[config.mk]
export PLATFORM = asap7
export DESIGN_NAME = burst_responder
export DESIGN_NICKNAME = d
export VERILOG_FILES = /design/src/rtl/burst_responder.sv
export SDC_FILE = /design/constraint.sdc
export NUM_CORES = 1
export LEC_CHECK = 0
export BUFFER_PORTS_ARGS = -buffer_cell BUFx2_ASAP7_75t_R
export CORE_MARGIN = 2.5
export CORE_UTILIZATION = 56
export CORNER = TC
export CTS_BUF_LIST = BUFx4_ASAP7_75t_R BUFx8_ASAP7_75t_R
export CTS_CLUSTER_DIAMETER = 25
export CTS_CLUSTER_SIZE = 28
export DETAILED_ROUTE_END_ITERATION = 10
export GPL_TIMING_DRIVEN = 0
export MAX_ROUTING_LAYER = M5
export PLACE_DENSITY = 0.81
export RECOVER_POWER = 25
export SLEW_MARGIN = 10
export SYNTH_ARGS = -nofsm -noshare
export SYNTH_HDL_FRONTEND = slang
export SYNTH_SLANG_ARGS = --single-unit
[constraint.sdc]
# times in ps, capacitances in fF
create_clock -name clock -period 334 [get_ports clock]
set_input_delay 50.1 -clock clock [delete_from_list [all_inputs] [get_ports clock]]
set_output_delay 50.1 -clock clock [all_outputs]
set_load 5 [all_outputs]
[src/rtl/burst_responder.sv]
// burst_responder: target side of the start/size/data transfer interface.
// A one-cycle start with a non-zero word count opens a burst. Each word is accepted on
// data_valid && ready, written at the current address and queued in a small FIFO that a
// local consumer drains through rd_en/rd_data/rd_valid.
module burst_responder #(
    parameter int unsigned       DATA_W     = 8,
    parameter int unsigned       ADDR_W     = 8,
    parameter int unsigned       SIZE_W     = 4,
    parameter logic [ADDR_W-1:0] BASE_ADDR  = '0,
    parameter int unsigned       FIFO_DEPTH = 8,
    localparam int unsigned      LVL_W      = $clog2(FIFO_DEPTH) + 1
) (
    input  logic              clock,
    input  logic              reset,
    // initiator side
    input  logic              start,
    input  logic [SIZE_W-1:0] size,
    input  logic [DATA_W-1:0] data,
    input  logic              data_valid,
    output logic              ready,
    output logic [ADDR_W-1:0] address,
    output logic              busy,
    output logic              done,
    output logic              err,
    // local consumer side
    input  logic              rd_en,
    output logic [DATA_W-1:0] rd_data,
    output logic              rd_valid,
    output logic [LVL_W-1:0]  level
);

    localparam int unsigned PTR_W = $clog2(FIFO_DEPTH);

    localparam logic [LVL_W-1:0]  LVL_FULL = LVL_W'(FIFO_DEPTH);
    localparam logic [LVL_W-1:0]  LVL_ONE  = LVL_W'(1);
    localparam logic [SIZE_W-1:0] REM_ONE  = SIZE_W'(1);
    localparam logic [ADDR_W-1:0] ADDR_ONE = ADDR_W'(1);
    localparam logic [PTR_W-1:0]  PTR_ONE  = PTR_W'(1);

    localparam logic [0:0] ST_IDLE   = 1'b0;
    localparam logic [0:0] ST_ACTIVE = 1'b1;

    // ------------------------------------------------------------------
    // Burst control state
    // ------------------------------------------------------------------
    logic [0:0]        state_q, state_d;
    logic [ADDR_W-1:0] address_q, address_d;
    logic [SIZE_W-1:0] remaining_q, remaining_d;
    logic              done_q, done_d;
    logic              err_q, err_d;

    // ------------------------------------------------------------------
    // Capture FIFO state
    // ------------------------------------------------------------------
    logic [DATA_W-1:0] mem [FIFO_DEPTH];
    logic [PTR_W-1:0]  wr_ptr_q, wr_ptr_d;
    logic [PTR_W-1:0]  rd_ptr_q, rd_ptr_d;
    logic [LVL_W-1:0]  level_q, level_d;
    logic [DATA_W-1:0] rd_data_q, rd_data_d;
    logic              rd_valid_q;

    logic is_idle;
    logic is_active;
    logic accept;
    logic pop;
    logic start_ok;

    // Handshake decode shared by the FSM and the FIFO.
    always_comb begin
        is_idle   = (state_q == ST_IDLE);
        is_active = (state_q == ST_ACTIVE);
        // ready only depends on registered state, so it never loops through the initiator.
        ready     = is_active && (level_q < LVL_FULL);
        accept    = data_valid && ready;
        pop       = rd_en && (level_q != '0);
        start_ok  = is_idle && start && (size != '0);
    end

    // Burst FSM next state: start loads, each accept advances address and count.
    always_comb begin
        state_d     = state_q;
        address_d   = address_q;
        remaining_d = remaining_q;
        done_d      = 1'b0;

        unique case (state_q)
            ST_IDLE: begin
                if (start_ok) begin
                    state_d     = ST_ACTIVE;
                    remaining_d = size;
                    address_d   = BASE_ADDR;
                end
            end
            ST_ACTIVE: begin
                if (accept) begin
                    // Natural overflow of the ADDR_W-bit add gives the required wrap.
                    address_d   = address_q + ADDR_ONE;
                    remaining_d = remaining_q - REM_ONE;
                    if (remaining_q == REM_ONE) begin
                        state_d = ST_IDLE;
                        done_d  = 1'b1;
                    end
                end
            end
            default: begin
                state_d = ST_IDLE;
            end
        endcase
    end

    // Protocol error detection; reported as a registered one-cycle pulse.
    always_comb begin
        err_d = 1'b0;
        if (is_idle) begin
            // Zero-length start, or a data word offered outside a burst. A start that
            // coincides with data_valid is still taken, but the word is dropped and flagged.
            if ((start && (size == '0)) || data_valid) begin
                err_d = 1'b1;
            end
        end else if (start) begin
            // A start during a burst is ignored; the burst carries on.
            err_d = 1'b1;
        end
    end

    // Burst control registers.
    always_ff @(posedge clock or posedge reset) begin
        if (reset) begin
            state_q     <= ST_IDLE;
            address_q   <= BASE_ADDR;
            remaining_q <= '0;
            done_q      <= 1'b0;
            err_q       <= 1'b0;
        end else begin
            state_q     <= state_d;
            address_q   <= address_d;
            remaining_q <= remaining_d;
            done_q      <= done_d;
            err_q       <= err_d;
        end
    end

    // FIFO next state: pointers wrap on their own since the depth is a power of two.
    always_comb begin
        wr_ptr_d  = wr_ptr_q;
        rd_ptr_d  = rd_ptr_q;
        level_d   = level_q;
        rd_data_d = rd_data_q;

        if (accept) begin
            wr_ptr_d = wr_ptr_q + PTR_ONE;
        end
        if (pop) begin
            rd_ptr_d  = rd_ptr_q + PTR_ONE;
            rd_data_d = mem[rd_ptr_q];
        end

        unique case ({accept, pop})
            2'b10:   level_d = level_q + LVL_ONE;
            2'b01:   level_d = level_q - LVL_ONE;
            default: level_d = level_q;
        endcase
    end

    // FIFO storage; contents need no reset because level gates every read.
    always_ff @(posedge clock) begin
        if (accept) begin
            mem[wr_ptr_q] <= data;
        end
    end

    // FIFO pointers, occupancy and registered read port.
    always_ff @(posedge clock or posedge reset) begin
        if (reset) begin
            wr_ptr_q   <= '0;
            rd_ptr_q   <= '0;
            level_q    <= '0;
            rd_data_q  <= '0;
            rd_valid_q <= 1'b0;
        end else begin
            wr_ptr_q   <= wr_ptr_d;
            rd_ptr_q   <= rd_ptr_d;
            level_q    <= level_d;
            rd_data_q  <= rd_data_d;
            rd_valid_q <= pop;
        end
    end

    // Registered outputs.
    always_comb begin
        address  = address_q;
        busy     = is_active;
        done     = done_q;
        err      = err_q;
        rd_data  = rd_data_q;
        rd_valid = rd_valid_q;
        level    = level_q;
    end

endmodule

Word-level counts from Yosys, hierarchy flattened
Memory sizes are Yosys's and may differ from the RTL's. A register that Yosys moved wholly into a read port is not among the register bits.
Index checks and enable logic that the tools add are counted.
- input port bits: 17
- logic and storage cells: 54
- memories kept: 1
- bits in registers: 26
- output and inout port bits: 25
- bits in writable memories: 64
- memories (memory ; words ; width ; rd ports ; clocked after Yosys merged registers in ; wr ports ; line ; source):
    mem ; 8 ; 8 ; 1 ; 1 ; 1 ; 55 ; logic [DATA_W-1:0] mem [FIFO_DEPTH];
- equality and inequality tests: 5
- reduce and logical (&&, ||, !) cells: 12
- $add $sub $neg: 6
- muxes and demuxes: 19
- magnitude comparators: 1
- bitwise logic cells: 1
- operator list (kind ; number):
    $mux W8 ; 2
    $pmux W4 S2 ; 2
    $pmux W8 S2 ; 1
    $mux W1 ; 11
    $add A8 B1 Y8 const B ; 1
    $mux W4 ; 2
    $reduce_bool A4 Y1 ; 2
    $sub A4 B1 Y4 const B ; 2
    $add A3 B1 Y3 const B ; 2
    $logic_and A1 B1 Y1 ; 6
    $add A4 B1 Y4 const B ; 1
    $eq A4 B1 Y1 const B ; 1
    $logic_not A4 Y1 ; 1
    $lt A4 B4 Y1 const B ; 1
    $ne A2 B1 Y1 const B ; 2
    $eq A2 B1 Y1 const B ; 1
    $eq A2 B2 Y1 const B ; 1
    $pmux W1 S2 ; 1
    $reduce_and A2 Y1 ; 1
    $reduce_bool A2 Y1 ; 1
    $logic_or A1 B1 Y1 ; 1
    $not A1 Y1 ; 1

Longest topological paths before layout
Gate-level depths: netlist of run 1.
- depth after elaboration: 5
- depth in mapped cells: 10
- gate-level depth less buffers: 8

Worst setup path before layout of run 1
Ideal clock, no wire load.
- path type: register to register
- from: register level_q[3], in the netlist level[3]
- to: register level_q[2], in the netlist level[2]
- path buffers: 2
- data arrival time: 362.2 ps
- slack: -36.8 ps
- data required time: 325.4 ps
- setup time: 8.6 ps
- period minus slack after synthesis: 370.8 ps
- cell stages (with the launch flop): 11
- cell sequence: DFFASRHQNx1 > AND4x2 > OR2x2 > BUFx2 > INVx1 > BUFx2 > AND2x2 > FAx1 > AND3x1 > AO21x1 > XNOR2x2
- elaborated cells between the ends (all ways): 9
- those cells by class: order compare: 1; eq/ne: 2; mux: 1; reduce/logical: 5
- RTL lines (element ; line ; source):
    start: declaration ; 58 ; logic [LVL_W-1:0] level_q, level_d;
    start signal: assignment ; 183 ; level_q <= level_d;
    $reduce_bool A4 Y1 * ; 75 ; pop = rd_en && (level_q != '0);
    $logic_and A1 B1 Y1 * ; 75 ;
    named net pop ; 65 ; logic pop;
    $eq A2 B1 Y1 or $eq A2 B2 Y1 (tied branches) ; 158 ; unique case ({accept, pop})
    $pmux W4 S2 or $reduce_bool A2 Y1 (tied branches) ; n/a ;
Mark *: on every way through the listed nets, which the timed path passes. The rest lies on a longest branch.
A chain may end at the register's enable or synchronous reset.

Final worst setup path of run 1
- from: register level_q[1], in the netlist level[1]
- to: register level_q[2], in the netlist level[2]
The elaborated chain is that of the path after synthesis.

==> results of run 1 <==
==> worst max-delay path, cell delays in order (launching register included) <==
cell         delay, ps
DFFASRHQNx1         73
AND4x2              43
OR2x6               29
INVx4               12
BUFx6f              22
AND2x2              23
FAx1                29
AND3x1              33
AO21x1              18
XNOR2x2             23
==> timing repair <==
| action | 4_1_cts | 5_1_grt |
|---|---|---|
| gates resized for setup | 0 | 1 |
| hold buffers | 0 | 0 |
| pin swaps | 0 | 3 |
| endpoints found under the setup margin | 2 | 1 |
| gates cloned | 0 | 0 |
| hold endpoints to repair | 0 | 0 |
| setup buffers | 3 | 0 |
==> placed cells by master, fill, tap and decap left out, types with 2 or more instances in the layout <==
cell type and count:
OR5x1 8, OR4x1 4, INVx4 2, BUFx2 52, INVx1 65, OR4x2 4
BUFx4 9, OA21x2 49, AND4x1 4, BUFx12f 2, TIEHIx1 34, INVx5 3
OAI21x1 4, BUFx6f 4, AO21x1 34, AND2x2 9, INVx3 3, OR3x1 2
NOR2x1 27, AO32x1 2, DFFHQNx1 64, NAND2x1 76, AND3x1 10, OR2x2 4
XNOR2x2 11, BUFx3 15, OA211x2 32, DFFASRHQNx1 34
==> registers in the layout (all words and copies together) (netlist names), 3 cells and up <==
name	count
address	8
level	4
mem	64
rd_data	8
rd_ptr_q	3
remaining_q	4
wr_ptr_q	3
==> layout make-up <==
class	count	area share
inverter	67	0.0405
clock buffer	9	0.0122
buffer	29	0.0394
tie	34	0.0198
sequential	98	0.420
timing repair buffer	44	0.0432
clock inverter	7	0.00737
tap	78	0.0303
multi-input combinational	291	0.388
==> stage by stage <==
| step | power (mW) | util | setup slack [ps] | hold slack, ps | cells |
|---|---|---|---|---|---|
| 5_1_grt | 1.77 | 0.658 | 2.90 | 1.58 | 657 |
| 4_1_cts | 1.72 | 0.659 | 0.771 | 2.32 | 658 |
| 2_1_floorplan | 1.41 | - | 0.103 | 57.5 | 520 |
| 3_5_place_dp | 1.54 | 0.644 | -16.5 | 64.9 | 639 |
| 6_report | 1.71 | 0.658 | 12.5 | 4.93 | 657 |
| 3_3_place_gp | 1.53 | 0.644 | -12.2 | 65.2 | 639 |
==> worst max path at each step <==
stage | cells past startpoint | end | start
6_report | 9 | level[2] | level[1]
2_1_floorplan | 10 | level[2] | level[3]
4_1_cts | 10 | level[2] | level[1]
3_5_place_dp | 10 | level[2] | level[3]
3_3_place_gp | 10 | level[2] | level[3]
5_1_grt | 9 | level[2] | level[1]
==> routing by layer <==
layer / routed length (µm) / global-route usage
M7: 0 / -
M6: 0 / -
M5: 33 / 0.0175
M4: 100 / 0.0155
M3: 585 / 0.116
M2: 499 / 0.139
==> cell families after synthesis <==
group                    after synthesis  share of synthesized area
AO/OA/AOI/OAI                        123                      0.190
XOR/XNOR                              12                     0.0289
AND/OR/NAND/NOR                      155                      0.214
buffers and inverters                 97                     0.0905
adder cells (fa/ha/maj)                1                    0.00306
other                                  1                   0.000656
flip-flops                            98                      0.473
==> report_power, final <==
part           internal, mW  switching [mW]  leakage, nW
logic                 0.410           0.378         37.6
clock network        0.0584           0.121         1.69
registers             0.621           0.121         20.4
==> results by group, run 1 <==
Run status
  • Status: finished clean

Timing
  • # setup viols final: 0
  • Max Clk Rate: 3110 MHz
  • Final period utilization: 0.963
  • Setup Skew: 4.73 ps
  • Fin crit period: 322 ps
  • Max Slew Vio Count: 0
  • Rel. slew slack: 0.116
  • RSZ-0062 raised after global routing: no
  • Final TNS setup: 0 ps
  • Final Hold Vio Count: 0
  • Slew @ Worst Pin: 283 ps

Routing
  • Post-DR vias/cell: 6.76
  • Initial DRC count: 149
  • DRC viols: 0
  • Drt total wl: 1220 µm
  • Via count: 4439
  • Routed Antenna Nets: 0
  • Avg WL per Cell: approximately 1.9 µm
  • Pre-antenna DRT Iters: 4

Place
  • Final Wtd Congestion: about 0.62
  • Detailed Place HPWL: 934 µm
  • Port buffer count: a little over 40
  • Cell Area, Placed: 73.6 µm²

Final layout
  • Multi-input logic area: between 20 and 30 µm²
  • Final instance area: 75.2 µm²
  • ANT cells: 0
  • Layout cell share with drive strength beyond 1: 0.356
  • # fillers: 558
  • Area Growth Syn to Fin: 12.7%
  • Fin nets: 592
  • Register Area: 31.6 µm²

Worst setup path
  • R2R cell count: 9
  • CP Data Arrival Time: 371 ps
  • R2R Setup Slk: 12 ps
  • Crit path required time: 384 ps
  • Reg2reg start: level[1]
  • Setup CP Type: reg2reg
  • Worst r2r dst: level[2]
  • Element type at the critical path end: flip-flop
  • CP Max Fanout: 10
  • Crit path launch type: flip-flop

Floorplanning
  • DIE WIDTH: 15.9 µm
  • Starting Density: 0.583
  • Core ar.: 114 µm²
  • Row cnt: 39
  • Die Area: about 250 µm²
  • I/O Pins: 42
  • Die Span Y: 15.9 µm

Clock network
  • Clock Path Buffers: 2
  • Clock-pin slew on the worst setup and hold paths: 30 ps
  • Clock tree sinks: 98
  • CTS Buf Count: 9
  • Worst-Skew Late Latency: ~67 ps
  • Root buffer selected by CTS: BUFx4
  • H-tree depth: 3
  • CTS tree: built

Yosys
  • Post-synthesis register bit count: 98
  • Count leader, synth: NAND2x1
  • Post-synthesis sequential area ratio: 0.473
  • Post-Synthesis Cells: around 490
  • Synth top area cells: DFFHQNx1 28%, DFFASRHQNx1 19%, NAND2x1 10%, OA21x2 7.5%, OA211x2 5.6%
  • Area share of the largest cell type after synthesis: 0.280
  • Commonest cells in the netlist: 76 x NAND2x1, 65 x INVx1, 64 x DFFHQNx1
  • Async S/R FF share, synth: 0.347
  • Synth Area per Inst: 0.137 µm²
  • Prevailing post-synth register cell: DFFHQNx1
  • Post-Syn Area: around 67 µm²
  • Synth warn: 1
  • Yosys cell types: 36
  • Post-synth top area cell: DFFHQNx1

Global routing
  • First-pass GRT wire length: 1960 µm
  • Total grt overflow: 0
  • Largest net degree at the start of global routing: 35
  • Global Route Usage Sum: 0.0773
  • Vias in the first global route: around 4000

Pwr
  • Cell Pwr Density: 22700 nW/µm²
  • Maximum VDD drop: 10700 µV
  • Lkg Pwr: 59.6 nW

Min path
  • Type of the tightest min-delay check: in2reg
  • Hold Path End: err
  • Worst hold path cell count: 2
  • Min-delay src: data_valid

Flow run
  • Max Cap Viol: 0
Note: power is estimated with default switching activity, not from simulation.
==> inputs of run 2 (changes only) <==
--- a/config.mk
+++ b/config.mk
@@ -7,15 +7,14 @@
 export LEC_CHECK = 0
 export BUFFER_PORTS_ARGS = -buffer_cell BUFx2_ASAP7_75t_R
 export CORE_MARGIN = 2.5
-export CORE_UTILIZATION = 56
+export CORE_UTILIZATION = 62
 export CORNER = TC
 export CTS_BUF_LIST = BUFx4_ASAP7_75t_R BUFx8_ASAP7_75t_R
 export CTS_CLUSTER_DIAMETER = 25
 export CTS_CLUSTER_SIZE = 28
 export DETAILED_ROUTE_END_ITERATION = 10
 export GPL_TIMING_DRIVEN = 0
-export MAX_ROUTING_LAYER = M5
-export PLACE_DENSITY = 0.81
+export PLACE_DENSITY = 0.85
 export RECOVER_POWER = 25
 export SLEW_MARGIN = 10
 export SYNTH_ARGS = -nofsm -noshare
==> constraint.sdc (replaced) <==
# times in ps, capacitances in fF
create_clock -name clock -period 320 [get_ports clock]
set_input_delay 48 -clock clock [delete_from_list [all_inputs] [get_ports clock]]
set_output_delay 48 -clock clock [all_outputs]
set_load 5 [all_outputs]
==> run 2 against run 1 <==
Against the previous run: critical path depth down 1; total power is 4.8% higher; largest cell class unchanged; flip-flop and latch count stayed put; critical endpoint is now mem[5][1]; register-to-register slack worse by 2 ps; first-iteration DRC count is 6.7% higher; clock-buffer cell count increased by 1; die area fell by 6.7%; utilization grew 7.4 points; non-clock buffer count is 3 higher.
==> results by group, run 2 (synthesis results as in run 1) <==
Run status
  • Status: finished clean

Global routing
  • M3 Usage GRT: 0.132 (+0.0159)
  • M2 global-route usage: 0.138 (-0.00112)
  • Busiest grt layer: M2
  • Total grt overflow: 0 (unchanged)
  • GR Util M4: 0.0211 (+0.00563)
  • Vias in the first global route: 3954 (-2.1%)
  • Largest net degree at the start of global routing: 35 (unchanged)
  • First-pass GRT wire length: 1930 µm (-1.5%)
  • Global Route Usage Sum: 0.0639 (-0.0133)

Timing
  • # setup viols final: 0 (unchanged)
  • Max Slew Vio Count: 0 (unchanged)
  • Final TNS setup: 0 ps (unchanged)
  • Rel. slew slack: 0.100 (-0.0156)
  • Max Clk Rate: 3230 MHz (+3.9%)
  • Setup Skew: 4.21 ps (-0.519 ps)
  • Slew @ Worst Pin: 288 ps (+4.98 ps)
  • Fin crit period: 310 ps (-12.0 ps)
  • Final period utilization: 0.967 (+0.00475)
  • Final Hold Vio Count: 0 (unchanged)
  • RSZ-0062 raised after global routing: no

Final layout
  • # fillers: 524 (-6.1%)
  • Commonest cells after routing, fill and taps aside: 76 x NAND2x1, 65 x INVx1, 64 x DFFHQNx1
  • Layout cell share with drive strength beyond 1: 0.359 (+0.00332)
  • Fin nets: 595 (+0.51%)
  • Layout Cells excl Fill: 656 (-0.15%)
  • Biggest register: mem
  • ANT cells: 0 (unchanged)
  • Max reg flops: 64 (unchanged)
  • Area Growth Syn to Fin: 13.0%
  • Commonest non-fill, non-tap cell in the layout: NAND2x1

Routing
  • Wl on M2: 472 µm (-5.4%)
  • Avg WL per Cell: 1.90 µm (+2.6%)
  • M4 WL: 109 µm (+9.0%)
  • DRC viols: 0 (unchanged)
  • Pre-antenna DRT Iters: 3 (-1)
  • Via count: 4445 (+0.14%)
  • Initial DRC count: 159 (+6.7%)
  • DR WL M3: 629 µm (+7.5%)
  • Routed Antenna Nets: 0 (unchanged)
  • Post-DR vias/cell: 6.78 (+0.29%)
  • Drt total wl: 1250 µm (+2.5%)

Worst setup path
  • Cell Chain, Critical Path: BUFx2 > OR3x2 > BUFx6f > OR4x1 > BUFx6f > BUFx12f > NAND2x1 > OA21x2
  • Crit path launch type: flip-flop
  • Cell mode on critical path: BUFx6f
  • Crit path required time: 374 ps (-10 ps)
  • R2R cell count: 8 (-1)
  • Slowest stage delay, CP: 59 ps (-14 ps)
  • Reg2reg start: busy
  • CP Max Fanout: 10 (unchanged)
  • CP max stage cell: DFFASRHQNx1
  • Setup CP Type: reg2reg
  • CP endpoint: mem[5][1]
  • R2R Setup Slk: 10 ps (-2 ps)
  • CP Data Arrival Time: 364 ps (-8 ps)
  • Critical Path Source: busy
  • Element type at the critical path end: flip-flop
  • Worst r2r dst: mem[5][1]

Floorplanning
  • Die Span Y: 15.4 µm (-3.4%)
  • I/O Pins: 42 (unchanged)
  • Die Area: 236 µm² (-6.7%)
  • DIE WIDTH: 15.4 µm (-3.4%)
  • Row cnt: 37 (-5.1%)
  • Core ar.: 103 µm² (-9.8%)
  • Starting Density: 0.647 (+0.0637)

Place
  • Port buffer count: 41 (unchanged)
  • Inst Count DP: 635 (-0.63%)
  • Final Wtd Congestion: 0.544 (-12%)
  • Detailed Place HPWL: 931 µm (-0.31%)

Flow run
  • Max Cap Viol: 0 (unchanged)

Clock network
  • CTS tree: built
  • CTS Buf Count: 9 (unchanged)
  • Root buffer selected by CTS: BUFx4
  • Clock Path Buffers: 2 (unchanged)
  • Clock tree sinks: 98 (unchanged)
  • Worst-Skew Late Latency: 66 ps (about the same)
  • H-tree depth: 3 (unchanged)
  • Clock-pin slew on the worst setup and hold paths: 29 ps (-2 ps)

Pwr
  • Cell Pwr Density: 23800 nW/µm² (+4.5%)
  • Maximum VDD drop: 11200 µV (+5.2%)
  • Lkg Pwr: 60.0 nW (+0.64%)

Min path
  • Type of the tightest min-delay check: in2reg
[run 2: power breakdown]
group / internal [mW] / total (mW) / switching [mW]
Sequential: 0.649 / 0.774 / 0.126
Clock: 0.0633 / 0.183 / 0.120
Combinational: 0.433 / 0.834 / 0.401
[run 2: final cells by class]
type | instances | area [µm²] | area share
clock inverters | 6 | 0.423 | 0.00561
multi-input cells | 291 | 29.2 | 0.388
repair buffers | 47 | 3.50 | 0.0464
well taps | 74 | 2.16 | 0.0286
flip-flops and latches | 98 | 31.6 | 0.419
tie cells | 34 | 1.49 | 0.0197
plain buffers | 29 | 2.96 | 0.0393
inverters | 67 | 3.06 | 0.0406
clock buffers | 10 | 1.02 | 0.0135
[run 2: per-stage QoR]
step | utilization | total power, mW | setup WS (ps) | instance area, µm² | hold slack, ps
2_1_floorplan | - | 1.48 | -7.82 | 68.4 | 55.4
3_3_place_gp | 0.714 | 1.60 | -20.8 | 73.5 | 65.2
3_5_place_dp | 0.714 | 1.61 | -26.7 | 73.5 | 65.3
4_1_cts | 0.731 | 1.80 | 0.344 | 75.3 | 2.50
5_1_grt | 0.731 | 1.85 | 1.82 | 75.4 | 1.89
6_report | 0.731 | 1.79 | 10.4 | 75.4 | 5.18
[run 2: how the worst min path moves through the flow]
stage                endpoint  depth (start not counted)  startpoint
6_report       remaining_q[2]                          2     size[2]
5_1_grt        remaining_q[2]                          2     size[2]
4_1_cts                   err                          2  data_valid
3_5_place_dp        mem[7][5]                          2   mem[7][5]
3_3_place_gp        mem[5][1]                          2   mem[5][1]
2_1_floorplan             err                          1       start
[run 2: per-layer routing]
| metal | part of all wire | up-vias |
|---|---|---|
| M5 | 0.030 | 0 |
| M6 | 0 | 0 |
| M1 | - | 1742 |
| M3 | 0.50 | 233 |
| M7 | 0 | - |
| M4 | 0.087 | 41 |
| M2 | 0.38 | 2429 |
[run 2: what timing repair did]
action / in CTS / in global routing
hold endpoints to repair: 0 / 1
setup buffers: 4 / 1
resized for setup: 0 / 1
endpoints found under the setup margin: 2 / 1
hold buffers: 0 / 1
pin swaps: 0 / 4
[run 2: critical path: cells and delay by family, from the launching register on]
kind | cells | cell delay [ps]
DFF | 1 | 59
buffers and inverters | 4 | 110
AOI/OAI and AO/OA | 1 | 23
and+or+nand+nor | 3 | 101
==> inputs of run 3 (changes only) <==
==> constraint.sdc (replaced) <==
# times in ps, capacitances in fF
create_clock -name clock -period 320 [get_ports clock]
set_input_delay 64 -clock clock [delete_from_list [all_inputs] [get_ports clock]]
set_output_delay 64 -clock clock [all_outputs]
set_load 5 [all_outputs]
==> run 3 against run 2 <==
Against the previous run: setup slack improved by 1.5 ps; via count down 0.25%; routed wire length decreased by 0.40%; utilization decreased by 0.071 points; critical path type unchanged; critical endpoint unchanged.
==> results by group, run 3 (synthesis results as in run 1) <==
Worst setup path
  • Cell Chain, Critical Path: BUFx2 > OR3x2 > BUFx6f > OR4x1 > BUFx6f > BUFx12f > NAND2x1 > OA21x2
  • Setup CP Type: reg2reg
  • Slowest stage delay, CP: 58 ps (about the same)
  • R2R Setup Slk: 12 ps (about the same)
  • CP Data Arrival Time: 362 ps (-2 ps)
  • Crit path required time: 374 ps (about the same)
  • CP Max Fanout: 10 (unchanged)
  • CP max stage cell: DFFASRHQNx1
  • Crit path launch type: flip-flop
  • Element type at the critical path end: flip-flop
  • Cell mode on critical path: BUFx6f

Global routing
  • Largest net degree at the start of global routing: 35 (unchanged)
  • Total grt overflow: 0 (unchanged)
  • Global Route Usage Sum: 0.0639 (unchanged)
  • First-pass GRT wire length: 1930 µm (unchanged)
  • Vias in the first global route: 3954 (unchanged)

Clock network
  • CTS Buf Count: 9 (unchanged)
  • Clock Path Buffers: 2 (unchanged)
  • Clock-pin slew on the worst setup and hold paths: 29 ps (about the same)
  • Worst-Skew Late Latency: 66 ps (about the same)
  • CTS tree: built
  • H-tree depth: 3 (unchanged)
  • Root buffer selected by CTS: BUFx4
  • Clock tree sinks: 98 (unchanged)
  • Hold_buf cts: 0 (unchanged)

Floorplanning
  • DIE WIDTH: 15.4 µm (unchanged)
  • Row cnt: 37 (unchanged)
  • Core ar.: 103 µm² (unchanged)
  • Starting Density: 0.647 (unchanged)
  • I/O Pins: 42 (unchanged)
  • Die Span Y: 15.4 µm (unchanged)
  • Die Area: 236 µm² (unchanged)

Final layout
  • Commonest cells after routing, fill and taps aside: 76 x NAND2x1, 65 x INVx1, 64 x DFFHQNx1
  • Final design utilization: 0.731 (about the same)
  • Commonest non-fill, non-tap cell in the layout: NAND2x1
  • Fin nets: 594 (-0.17%)
  • # fillers: 524 (unchanged)
  • Area Growth Syn to Fin: 12.9% (about the same)
  • Biggest register: mem
  • Layout Cells excl Fill: 655 (-0.15%)
  • ANT cells: 0 (unchanged)
  • Final instance area: 75.3 µm² (about the same)
  • Max reg flops: 64 (unchanged)
  • Layout cell share with drive strength beyond 1: 0.358 (-0.00110)

Pwr
  • Pwr Total: 1.79 mW (about the same)
  • Maximum VDD drop: 11200 µV (about the same)
  • Lkg Pwr: 59.9 nW (-0.11%)
  • Cell Pwr Density: 23800 nW/µm² (about the same)

Timing
  • Final period utilization: 0.963 (-0.00459)
  • Setup Skew: 4.31 ps (+0.0946 ps)
  • PnR worst setup slack: 11.9 ps (+1.47 ps)
  • RSZ-0062 raised after global routing: no
  • Final TNS setup: 0 ps (unchanged)
  • Max Slew Vio Count: 0 (unchanged)
  • Fin crit period: 308 ps (-1.47 ps)
  • Rel. slew slack: 0.115 (+0.0141)
  • Slew @ Worst Pin: 283 ps (-4.52 ps)
  • Final Hold Vio Count: 0 (unchanged)
  • # setup viols final: 0 (unchanged)
  • Max Clk Rate: 3250 MHz (+0.48%)
  • Hold slack final: 19.2 ps (+14.0 ps)

Routing
  • Post-DR vias/cell: 6.77 (about the same)
  • Routed Antenna Nets: 0 (unchanged)
  • Avg WL per Cell: 1.90 µm (-0.25%)
  • Drt total wl: 1240 µm (-0.40%)
  • DRC viols: 0 (unchanged)
  • Via count: 4434 (-0.25%)
  • Pre-antenna DRT Iters: 4 (+1)
  • Initial DRC count: 148 (-6.9%)

Place
  • Inst Count DP: 635 (unchanged)
  • Cell Area, Placed: 73.5 µm² (unchanged)
  • Pre-CTS setup slack: -26.7 ps (unchanged)
  • Detailed Place HPWL: 931 µm (unchanged)
  • Final Wtd Congestion: 0.544 (unchanged)
  • Port buffer count: 41 (unchanged)

Run status
  • Status: finished clean

Flow run
  • Max Cap Viol: 0 (unchanged)

Min path
  • Type of the tightest min-delay check: in2reg
run 3: layout make-up:
| cell class | count | area, µm² | share of cell area |
|---|---|---|---|
| multi-input combinational | 291 | 29.2 | 0.388 |
| clock buffer | 10 | 1.02 | 0.0136 |
| timing repair buffer | 46 | 3.43 | 0.0455 |
| tie | 34 | 1.49 | 0.0198 |
| buffer | 29 | 2.96 | 0.0393 |
| clock inverter | 6 | 0.423 | 0.00562 |
| tap | 74 | 2.16 | 0.0287 |
| inverter | 67 | 3.06 | 0.0407 |
| sequential | 98 | 31.6 | 0.419 |
run 3: path summary, 6_finish.rpt:
check / startpoint / endpoint / cells past startpoint
setup / recovery: busy / mem[5][1] / 8
hold / removal: data_valid / err / 2
setup reg to reg: busy / mem[5][1] / 8
hold reg to reg: mem[5][5] / mem[5][5] / 2
max in group asynchronous: reset / rd_data[6] / 2
min in group asynchronous: reset / err / 2
run 3: worst max-delay path: cells and delay by family, from the launching register on:
| kind | cells | cell delay [ps] |
|---|---|---|
| AOI/OAI and AO/OA | 1 | 23 |
| and+or+nand+nor | 3 | 100 |
| DFF | 1 | 58 |
| buffers and inverters | 4 | 110 |
run 3: timing repair:
item,in CTS,in global routing
gates resized for setup,0,1
setup endpoints to repair,2,1
pin swaps,0,4
setup buffers,4,1
run 3: power by group:
part / leakage, nW / switching, mW / total, mW / internal [mW]
clock: 1.63 / 0.120 / 0.183 / 0.0633
combinational: 37.9 / 0.402 / 0.834 / 0.433
sequential: 20.4 / 0.125 / 0.774 / 0.649
run 3: per-layer routing:
layer,GRT usage,up-vias,wire length [µm]
M3,0.132,235,626
M7,0,-,0
M6,0,0,0
M2,0.138,2426,472
M4,0.0211,33,108
M1,-,1740,-
M5,0.0182,0,35
